### src/rtl/control_mult_sumador.sv
// control_mult_sumador: multi-cycle shift-and-add unsigned multiplier controller.
// It drives an external N-bit ripple adder (SumadorNbits) through the add_*
// ports. Each clock consumes one partial product. A start pulse accepted in
// IDLE runs N add/shift steps. The 2N-bit product is then presented together
// with a one-cycle done pulse.
//
// Ports:
//   clk, reset        clock; synchronous active-high reset
//   start, a, b       request and operands, captured on the accepting edge
//   busy              high during the N RUN cycles
//   done              one-cycle completion pulse
//   product           registered 2N-bit result, held until next completion
//   ovf               (MULT_OVF_EN only) product does not fit in N bits
//   add_a/add_b/add_cin  adder operands (combinational from registers)
//   add_sum/add_cout  adder result, consumed in the same cycle
//
// Optional feature macro: MULT_OVF_EN adds the registered ovf output.
module control_mult_sumador #(
  parameter int unsigned N = 8
) (
  input  logic           clk,
  input  logic           reset,
  input  logic           start,
  input  logic [N-1:0]   a,
  input  logic [N-1:0]   b,
  output logic           busy,
  output logic           done,
  output logic [2*N-1:0] product,
`ifdef MULT_OVF_EN
  output logic           ovf,
`endif
  output logic [N-1:0]   add_a,
  output logic [N-1:0]   add_b,
  output logic           add_cin,
  input  logic [N-1:0]   add_sum,
  input  logic           add_cout
);

  localparam int unsigned CW = $clog2(N + 1);

  typedef enum logic [1:0] {
    IDLE = 2'd0,
    RUN  = 2'd1,
    DONE = 2'd2
  } state_t;

  state_t          state;
  logic [N-1:0]    m;
  logic [N-1:0]    acc;
  logic [N-1:0]    q;
  logic [CW-1:0]   cnt;

  logic            step_c;
  logic [N-1:0]    step_s;
  logic [N-1:0]    acc_next;
  logic [N-1:0]    q_next;
  logic [2*N-1:0]  product_next;
  logic            last_step;

  // The adder only sees M when the current multiplier bit is set.
  always_comb begin
    add_a   = '0;
    add_b   = '0;
    add_cin = 1'b0;
    if (state == RUN) begin
      add_a = acc;
      if (q[0]) add_b = m;
    end
  end

  // One shift-and-add step. The carry-out is shifted into the top of ACC.
  always_comb begin
    step_c = 1'b0;
    step_s = acc;
    if (q[0]) begin
      step_c = add_cout;
      step_s = add_sum;
    end
    acc_next     = {step_c, step_s[N-1:1]};
    q_next       = {step_s[0], q[N-1:1]};
    product_next = {acc_next, q_next};
  end

  assign last_step = (cnt == CW'(N - 1));

  // Sequencer with registered status and result.
  always_ff @(posedge clk) begin
    if (reset) begin
      state   <= IDLE;
      m       <= '0;
      acc     <= '0;
      q       <= '0;
      cnt     <= '0;
      product <= '0;
      busy    <= 1'b0;
      done    <= 1'b0;
`ifdef MULT_OVF_EN
      ovf     <= 1'b0;
`endif
    end else begin
      done <= 1'b0;
      case (state)
        IDLE: begin
          if (start) begin
            m     <= a;
            q     <= b;
            acc   <= '0;
            cnt   <= '0;
            busy  <= 1'b1;
            state <= RUN;
          end
        end
        RUN: begin
          acc <= acc_next;
          q   <= q_next;
          cnt <= cnt + CW'(1);
          if (last_step) begin
            product <= product_next;
`ifdef MULT_OVF_EN
            ovf     <= |product_next[2*N-1:N];
`endif
            busy    <= 1'b0;
            done    <= 1'b1;
            state   <= DONE;
          end
        end
        DONE: begin
          state <= IDLE;
        end
        default: begin
          state <= IDLE;
        end
      endcase
    end
  end

endmodule

### config.mk
export PLATFORM = asap7
export DESIGN_NAME = control_mult_sumador
export DESIGN_NICKNAME = d
export VERILOG_FILES = /design/src/rtl/control_mult_sumador.sv
export SDC_FILE = /design/constraint.sdc
export NUM_CORES = 1
export LEC_CHECK = 0
export BUFFER_PORTS_ARGS = -buffer_cell BUFx4_ASAP7_75t_R
export CAP_MARGIN = 20
export CORE_MARGIN = 1.5
export CORE_UTILIZATION = 46
export CORNER = BC
export DETAILED_ROUTE_END_ITERATION = 10
export PLACE_DENSITY = 0.71
export SLEW_MARGIN = 10
export SYNTH_ARGS = -nofsm -noshare
export SYNTH_HDL_FRONTEND = slang
export SYNTH_SLANG_ARGS = --single-unit
### constraint.sdc
# times in ps, capacitances in fF
create_clock -name clk -period 210 [get_ports clk]
set_input_delay 21 -clock clk [delete_from_list [all_inputs] [get_ports clk]]
set_output_delay 21 -clock clk [all_outputs]
set_load 0.5 [all_outputs]
==> results.py, run 1 <==
metrics = {
    "power": {
        "ir_drop_mv": 4.33,
        "intPower_w": 0.000469,
        "p_sw_w": 0.000168,
        "leakage_nw": 26.6,
        "power.share.clock_pct": 25.7,
        "p_per_area_mw_per_mm2": 15300,
        "power_frac_comb_pct": 16.7,
        "power_frac_seq_pct": 57.6,
        "swShare_pct": 26.4,
    },
    "worst_setup_path": {
        "critPathMaxStageDelay_ps": 45,
        "crit_fanout": 8,
        "crit_chain": "BUFx3 > OR3x2 > NOR2x1 > BUFx4",
        "r2r_cells": 4,
        "slowest_stage": "DFFHQNx1",
        "crit-reg2reg-launch": "cnt[0]$_SDFFE_PP0P_",
        "crit_type": "reg2out",
        "cp-end-kind": "output pin",
        "critPathTopFamily": "simple AND/OR/NAND/NOR gates",
        "required_ps": 189,
        "start_kind": "register",
        "r2r_slack_ps": 14,
        "arrival_ps": 176,
        "cp.buffers_inverters": 2,
        "r2r-end": "product[7]$_SDFFE_PP0P_",
    },
    "hold_path": {
        "hp-class": "in2reg",
        "hold_depth": 2,
        "hold_start": "a[5]",
        "hold_end": "m[5]$_SDFFE_PP0P_",
    },
    "outcome": {
        "status": "completed",
    },
    "global_routing": {
        "grtUsageTotal_pct": 6.37,
        "grt_pass1_vias": 2325,
        "grt_pass1_wl_mm": 1.13,
        "grt_max_degree": 23,
        "overflow": 0,
    },
    "die": {
        "initial_utilization_pct": 47.4,
        "core_um2": 71.4,
        "die_y_um": 11.6,
        "die_x_um": 11.6,
        "io_pins": 63,
        "dieArea_um2": 134,
        "rows": 31,
    },
    "route": {
        "m2_length_um": 310,
        "wl_m3_um": 308,
        "vias": 2532,
        "route.detailed.drc": 0,
        "dr.pass1.iters": 4,
        "wire_per_inst_um": 1.81,
        "final_antenna_net_count": 0,
        "wl_m4_um": 61,
        "routed_wl_um": 706,
        "viasPerCell": 6.48,
        "drt_first_iter_violations": 66,
        "top_layer_used": "M5",
    },
    "final_layout": {
        "stdcell_area_um2": 41.6,
        "fin_nets": 357,
        "syn2layout_area_growth_pct": 22.8,
        "fin_util_pct": 58.2,
        "drive_gt1_share_pct": 38.0,
        "diodes": 0,
    },
    "logic_synthesis": {
        "yosys.area.top_type": "DFFHQNx1",
        "ys_types": 27,
        "ys_warn_count": 1,
        "yosys.area.top_type_share_pct": 41.4,
        "async_flop_share_pct": 0,
        "synthFlopType": "DFFHQNx1",
        "syn_nets": 303,
        "synthCells": 275,
        "synth.area.top_cells": "DFFHQNx1 41%, NAND2x1 9.8%, AND3x1 6.7%",
        "syn_area_per_cell_um2": 0.123,
        "syn_area_um2": 33.8,
        "synth_common_cells": "48 x DFFHQNx1, 41 x INVx1, 38 x NAND2x1, 26 x AND3x1, 19 x AO21x1",
        "ys_seq_elements": 48,
        "ys_seq_area_share_pct": 41.4,
        "yosysMostFrequentCell": "DFFHQNx1",
    },
    "sta": {
        "fmax_mhz": 5070,
        "finalCritPeriodShare_pct": 94.0,
        "rsz0062_at_grt": "false",
        "timing.final.crit_period_ps": 197,
        "final-max-slew-violation-count": 0,
        "timing.hold.ws_ps": 3.17,
        "maxSlewHeadroom_pct": 69.0,
        "timing.setup.tns_ps": 0,
        "setup_ws_ps": 12.6,
        "finalSetupViolCount": 0,
        "tightest_slew_ps": 99.3,
        "fin_skew_ps": 3.89,
        "finalHoldViolCount": 0,
    },
    "clocking": {
        "hold_buffers": 0,
        "cts.clk_slew.worst_paths_ps": 30,
        "cts_tree": "done",
        "cts-root-buf": "BUFx2",
        "tritoncts.num_buffers": 5,
        "htree_levels": 2,
        "clock_latency_ps": 41,
        "cts_sinks": 48,
        "clockBufferDepth": 2,
    },
    "placed_design": {
        "post-place-ws_ps": 15.2,
        "dpl.hpwl_um": 512,
        "place.gp.congestion": 0.502,
        "io_buffers": 61,
        "place_area_um2": 40.8,
    },
    "job": {
        "maxCapViolations": 0,
    },
}
-- stage by stage --
step	cells	power [W]
6_report	391	0.000637
5_1_grt	391	0.000652
4_1_cts	391	0.000639
3_5_place_dp	383	0.000486
3_3_place_gp	383	0.000485
2_1_floorplan	275	0.000458
-- worst max path at each step --
stage | start | to | slack [ps] | depth (start not counted)
floorplan | cnt[0]$_SDFFE_PP0P_ | product[5]$_SDFFE_PP0P_ | 37 | 5
global placement | cnt[0]$_SDFFE_PP0P_ | product[4]$_SDFFE_PP0P_ | 18 | 4
detailed placement | cnt[0]$_SDFFE_PP0P_ | product[0]$_SDFFE_PP0P_ | 15 | 4
CTS | state[0]$_SDFFE_PP0P_ | add_a[1] | 1 | 4
global route | state[1]$_SDFFE_PP0P_ | add_b[1] | 5 | 4
finish | state[0]$_SDFFE_PP0P_ | add_b[2] | 13 | 4
-- metal layers --
layer | global-route usage (%) | up-vias
M1 | - | 1009
M2 | 15.0 | 1329
M3 | 11.5 | 159
M4 | 2.93 | 35
M5 | 1.83 | 0
M6 | 0 | 0
M7 | 0 | -
-- area by class of cell --
| cell class | instances | area [µm²] |
|---|---|---|
| flip-flops and latches | 48 | 14.0 |
| inverters | 41 | 1.81 |
| repair buffers | 69 | 7.04 |
| tie cells | 1 | 0.0437 |
| fillers | 410 | 29.8 |
| multi-input cells | 163 | 16.3 |
| well taps | 62 | 1.81 |
| clock buffers | 7 | 0.598 |
-- placed cells by master (no fill, tap or decap), types with 2 or more instances in the layout --
cell type	synthesis	routed
BUFx4f	1	2
NOR2x1	12	12
AOI21x1	7	7
AND2x2	3	3
NAND2x1	38	37
DFFHQNx1	48	48
OR3x4	2	2
BUFx4	0	61
AND3x1	26	26
INVx1	41	40
OA21x2	18	18
OR3x2	1	2
BUFx2	14	5
BUFx3	6	6
OA211x2	18	18
AOI211x1	7	7
OR2x2	2	2
AND4x1	2	2
AO21x1	19	19
BUFx6f	1	2
-- registers in the layout, indices dropped and copies added, names as in the netlist --
| signal | flops |
|---|---|
| product | 16 |
| acc | 8 |
| m | 8 |
| q | 8 |
| cnt | 4 |
| state | 2 |
| busy | 1 |
| done | 1 |
-- timing repair --
| action | in CTS | in global routing |
|---|---|---|
| endpoints found under the setup margin | 1 | 15 |
| setup buffers | 1 | 0 |
| gates resized for setup | 1 | 2 |
| pin swaps | 1 | 0 |
-- power groups by stage --
stage	Clock, W	Combinational, W	Sequential [W]
final	0.000164	0.000107	0.000367
after global placement	0	0.000105	0.000380
after CTS	0.000165	0.000107	0.000367
after detailed placement	0	0.000105	0.000380
after floorplan	0	0.0000783	0.000380
after global routing	0.000173	0.000112	0.000368
-- cell families after synthesis --
kind of cell / synth area share (%)
AOI/OAI and AO/OA: 23.7
other: 0.129
and+or+nand+nor: 24.1
buffers and inverters: 10.6
DFF: 41.4
No activity file was read; power rests on OpenSTA's default activity.
==> inputs of run 2 (changes only) <==
- clock period: 210 -> 242 ps (I/O delays scaled with it)
==> run 2 against run 1 <==
Via count fell by 2.8%; setup slack lost 2.3 ps; critical path depth did not move; register-to-register slack better by 20 ps; die area did not move; cell count down 0.26%; combinational power is 16% lower; largest power group unchanged; power shrank 14%; clock skew shrank 0.37 ps; flip-flop and latch count is the same; sequential share of layout area is 0.24 points higher.
==> results.py, run 2 (synthesis results as in run 1) <==
metrics = {
    "outcome": {
        "status": "completed",
    },
    "final_layout": {
        "syn2layout_area_growth_pct": 22.0,
        "top_register": "product",
        "fin_nets": 355,
        "largest_reg_flops": 16,
        "stdcell_area_um2": 41.3,
        "diodes": 0,
        "final_common_cell": "BUFx4",
        "final_cell_mix": "61 x BUFx4, 48 x DFFHQNx1, 41 x INVx1",
        "drive_gt1_share_pct": 37.2,
    },
    "worst_setup_path": {
        "start_kind": "register",
        "critPathMaxStageDelay_ps": 56,
        "arrival_ps": 207,
        "slowest_stage": "DFFHQNx1",
        "crit_type": "reg2out",
        "cp-end-kind": "output pin",
        "crit_chain": "INVx1 > BUFx3 > AND3x1 > BUFx4",
        "crit_fanout": 12,
        "required_ps": 218,
    },
    "sta": {
        "finalSetupViolCount": 0,
        "timing.setup.tns_ps": 0,
        "timing.final.crit_period_ps": 232,
        "fmax_mhz": 4320,
        "finalCritPeriodShare_pct": 95.7,
        "fin_skew_ps": 3.52,
        "tightest_slew_ps": 100,
        "rsz0062_at_grt": "false",
        "finalHoldViolCount": 0,
        "maxSlewHeadroom_pct": 68.7,
        "final-max-slew-violation-count": 0,
    },
    "power": {
        "power_frac_seq_pct": 58.0,
        "p_per_area_mw_per_mm2": 13300,
        "intPower_w": 0.000406,
        "ir_drop_mv": 3.37,
        "p_sw_w": 0.000144,
        "swShare_pct": 26.1,
        "leakage_nw": 26.2,
        "power.share.clock_pct": 25.6,
        "power_frac_comb_pct": 16.4,
    },
    "route": {
        "drt_first_iter_violations": 67,
        "dr.pass1.iters": 4,
        "vias": 2460,
        "viasPerCell": 6.31,
        "routed_wl_um": 673,
        "route.detailed.drc": 0,
        "final_antenna_net_count": 0,
        "wire_per_inst_um": 1.73,
    },
    "clocking": {
        "tritoncts.num_buffers": 5,
        "cts-root-buf": "BUFx2",
        "cts_sinks": 48,
        "clock_latency_ps": 41,
        "cts_tree": "done",
        "clockBufferDepth": 2,
        "htree_levels": 2,
        "postCtsSetupRepairBufs": 0,
        "hold_buffers": 0,
        "cts.clk_slew.worst_paths_ps": 30,
        "cts_resized": 1,
    },
    "job": {
        "maxCapViolations": 0,
    },
    "die": {
        "rows": 31,
        "die_x_um": 11.6,
        "initial_utilization_pct": 47.4,
        "dieArea_um2": 134,
        "die_y_um": 11.6,
        "io_pins": 63,
        "core_um2": 71.4,
    },
    "hold_path": {
        "hp-class": "in2reg",
    },
    "placed_design": {
        "place.gp.congestion": 0.518,
        "io_buffers": 61,
        "dpl.hpwl_um": 484,
        "place_area_um2": 40.6,
    },
    "global_routing": {
        "grt_pass1_wl_mm": 1.10,
        "grtUsageTotal_pct": 6.24,
        "grt_pass1_vias": 2297,
        "overflow": 0,
        "grt_max_degree": 23,
    },
}
[run 2: cell count changes in the layout (fill, tap and decap cells not counted), sizes merged]
cell / change
BUF: -1
[run 2: critical path, delay by kind of cell (launching register included)]
family | cells | cell delay, ps
buffers and inverters | 3 | 89
flip-flops | 1 | 56
AND/OR/NAND/NOR | 1 | 20
[run 2: worst paths after layout]
path	startpoint	to	slack (ps)	cells past startpoint
hold reg to reg	product[12]$_SDFFE_PP0P_	product[12]$_SDFFE_PP0P_	42	1
hold / removal	reset	acc[4]$_SDFFE_PP0P_	3	2
setup reg to reg	state[0]$_SDFFE_PP0P_	product[14]$_SDFFE_PP0P_	34	4
setup / recovery	state[0]$_SDFFE_PP0P_	add_a[3]	10	4
[run 2: final cells by class]
type / instances / area [µm²]
Tap cell: 62 / 1.81
Clock buffer: 8 / 0.627
Inverter: 41 / 1.79
Tie cell: 1 / 0.0437
Fill cell: 404 / 30.1
Timing Repair Buffer: 67 / 6.75
Sequential cell: 48 / 14.0
Multi-Input combinational cell: 163 / 16.3
[run 2: per-stage QoR]
step           hold slack (ps)  power (W)  setup slack, ps  std cells  util (%)
2_1_floorplan             35.3   0.000397             69.0        275         -
3_3_place_gp              41.0   0.000420             41.1        382      56.8
3_5_place_dp              40.3   0.000420             38.4        382      56.8
4_1_cts                   2.52   0.000551             10.7        390      57.8
5_1_grt                   1.26   0.000565            0.234        390      57.8
6_report                  2.87   0.000550             10.4        390      57.8
[run 2: metal layers]
metal	global-route usage, %	wire length [µm]	up-vias
M2	15.4	298	1272
M1	-	-	1006
M3	10.8	292	151
M6	0	0	0
M7	0	0	-
M4	2.45	57	31
M5	2.07	24	0
[run 2: power by group through the flow]
stage / combinational (W) / clock (W) / sequential (W)
after floorplan: 0.0000680 / 0 / 0.000329
after global placement: 0.0000890 / 0 / 0.000331
after detailed placement: 0.0000894 / 0 / 0.000330
after CTS: 0.0000899 / 0.000142 / 0.000319
after global routing: 0.0000942 / 0.000151 / 0.000320
final: 0.0000899 / 0.000141 / 0.000319
==> inputs of run 3 (changes only) <==
- CAP_MARGIN: 20 -> 5
- HOLD_SLACK_MARGIN: unset -> 12.0
- RECOVER_POWER: unset -> 100
==> run 3 against run 2 <==
Worst hold slack better by 11 ps; sequential share of layout area is 0.93 points lower; design area is 2.8% higher; combinational power grew 6.3%; critical path depth stayed put; highest routed layer unchanged; routed wire length rose by 1.8%; first-iteration DRC count shrank 12%; core utilization up 1.6 points.
==> results.py, run 3 (synthesis results as in run 1) <==
metrics = {
    "placed_design": {
        "post-place-ws_ps": 38.4,
        "dpl.hpwl_um": 484,
        "io_buffers": 61,
        "place.gp.congestion": 0.518,
    },
    "global_routing": {
        "m4_usage_pct": 2.57,
        "grt_busiest_layer": "M2",
        "grtUsageTotal_pct": 6.32,
        "overflow": 0,
        "grt_pass1_vias": 2353,
        "grt_max_degree": 23,
        "grt_use_m3_pct": 11.0,
        "grt_use_m2_pct": 15.2,
        "grt_pass1_wl_mm": 1.11,
    },
    "die": {
        "core_um2": 71.4,
        "io_pins": 63,
        "dieArea_um2": 134,
        "die_y_um": 11.6,
        "rows": 31,
        "die_x_um": 11.6,
        "initial_utilization_pct": 47.4,
    },
    "route": {
        "viasPerCell": 6.19,
        "route.detailed.drc": 0,
        "wire_per_inst_um": 1.69,
        "dr.pass1.iters": 4,
        "vias": 2512,
        "drt_first_iter_violations": 59,
        "final_antenna_net_count": 0,
        "routed_wl_um": 685,
    },
    "worst_setup_path": {
        "cp-end-kind": "output pin",
        "arrival_ps": 208,
        "start_kind": "register",
        "required_ps": 218,
        "crit_type": "reg2out",
        "crit_fanout": 12,
    },
    "sta": {
        "rsz0062_at_grt": "false",
        "finalCritPeriodShare_pct": 95.8,
        "timing.final.crit_period_ps": 232,
        "timing.setup.tns_ps": 0,
        "fmax_mhz": 4310,
        "finalHoldViolCount": 0,
        "tightest_slew_ps": 100,
        "setup_ws_ps": 10.1,
        "finalSetupViolCount": 0,
        "fin_skew_ps": 3.32,
        "final-max-slew-violation-count": 0,
        "maxSlewHeadroom_pct": 68.8,
    },
    "power": {
        "ir_drop_mv": 3.39,
        "p_per_area_mw_per_mm2": 13100,
        "leakage_nw": 26.9,
    },
    "final_layout": {
        "drive_gt1_share_pct": 40.1,
        "top_register": "product",
        "diodes": 0,
        "syn2layout_area_growth_pct": 25.4,
        "fin_nets": 371,
        "largest_reg_flops": 16,
        "final_cell_mix": "61 x BUFx4, 48 x DFFHQNx1, 41 x INVx1",
        "n_fill_cell": 404,
        "final_common_cell": "BUFx4",
    },
    "job": {
        "maxCapViolations": 0,
    },
    "clocking": {
        "clockBufferDepth": 2,
        "htree_levels": 2,
        "cts_tree": "done",
        "cts_sinks": 48,
        "clock_latency_ps": 41,
        "postCtsSetupRepairBufs": 0,
        "cts.clk_slew.worst_paths_ps": 30,
        "tritoncts.num_buffers": 5,
        "cts-root-buf": "BUFx2",
    },
    "outcome": {
        "status": "completed",
    },
    "hold_path": {
        "hp-class": "in2reg",
    },
}
[run 3: cell count changes in the layout (fill, tap and decap cells not counted), sizes merged]
| cell | previous run | this run |
|---|---|---|
| BUF | 75 | 91 |
[run 3: per-stage QoR]
| step | std cells | power, W | util [%] | instance area, µm² | hold WS, ps |
|---|---|---|---|---|---|
| after CTS | 400 | 0.000555 | 58.8 | 42.0 | 13.3 |
| final | 406 | 0.000555 | 59.4 | 42.4 | 14.2 |
| after detailed placement | 382 | 0.000420 | 56.8 | 40.6 | 40.3 |
| after floorplan | 275 | 0.000397 | - | 33.8 | 35.3 |
| after global routing | 406 | 0.000571 | 59.4 | 42.4 | 12.2 |
| after global placement | 382 | 0.000420 | 56.8 | 40.6 | 41.0 |
[run 3: report_power, final]
group,switching [W],internal (W)
sequential,0.00000797,0.000311
combinational,0.0000449,0.0000507
clock,0.0000919,0.0000485
[run 3: critical path, stage by stage, from the launching register on]
cell	delay [ps]
DFFHQNx1	56
INVx1	41
BUFx3	31
AND3x1	20
BUFx4	17
[run 3: layout make-up]
cell class / instances / area [µm²] / area share [%]
inverter: 41 / 1.79 / 4.23
clock buffer: 8 / 0.627 / 1.48
tap: 62 / 1.81 / 4.26
tie: 1 / 0.0437 / 0.103
timing repair buffer: 83 / 7.92 / 18.7
sequential: 48 / 14.0 / 33.0
multi-input combinational: 163 / 16.3 / 38.3
[run 3: what timing repair did]
action,4_1_cts,5_1_grt
endpoints found under the setup margin,1,0
endpoints found under the hold margin,25,6
resized for setup,1,0
hold buffers,10,6
[run 3: layer usage]
metal / wire [µm] / share of wire, % / up-vias
M1: - / - / 1038
M2: 300 / 44 / 1296
M3: 297 / 43 / 148
M4: 59 / 8.6 / 30
M5: 28 / 4.1 / 0
M6: 0 / 0 / 0
M7: 0 / 0 / -
[run 3: worst paths after layout]
| kind | from | endpoint | slack, ps | cells past startpoint |
|---|---|---|---|---|
| worst min register to register | product[12]$_SDFFE_PP0P_ | product[12]$_SDFFE_PP0P_ | 42 | 1 |
| worst max-delay path | state[0]$_SDFFE_PP0P_ | add_a[1] | 10 | 4 |
| worst max register to register | state[0]$_SDFFE_PP0P_ | product[13]$_SDFFE_PP0P_ | 34 | 4 |
| worst min-delay path | reset | acc[4]$_SDFFE_PP0P_ | 14 | 3 |
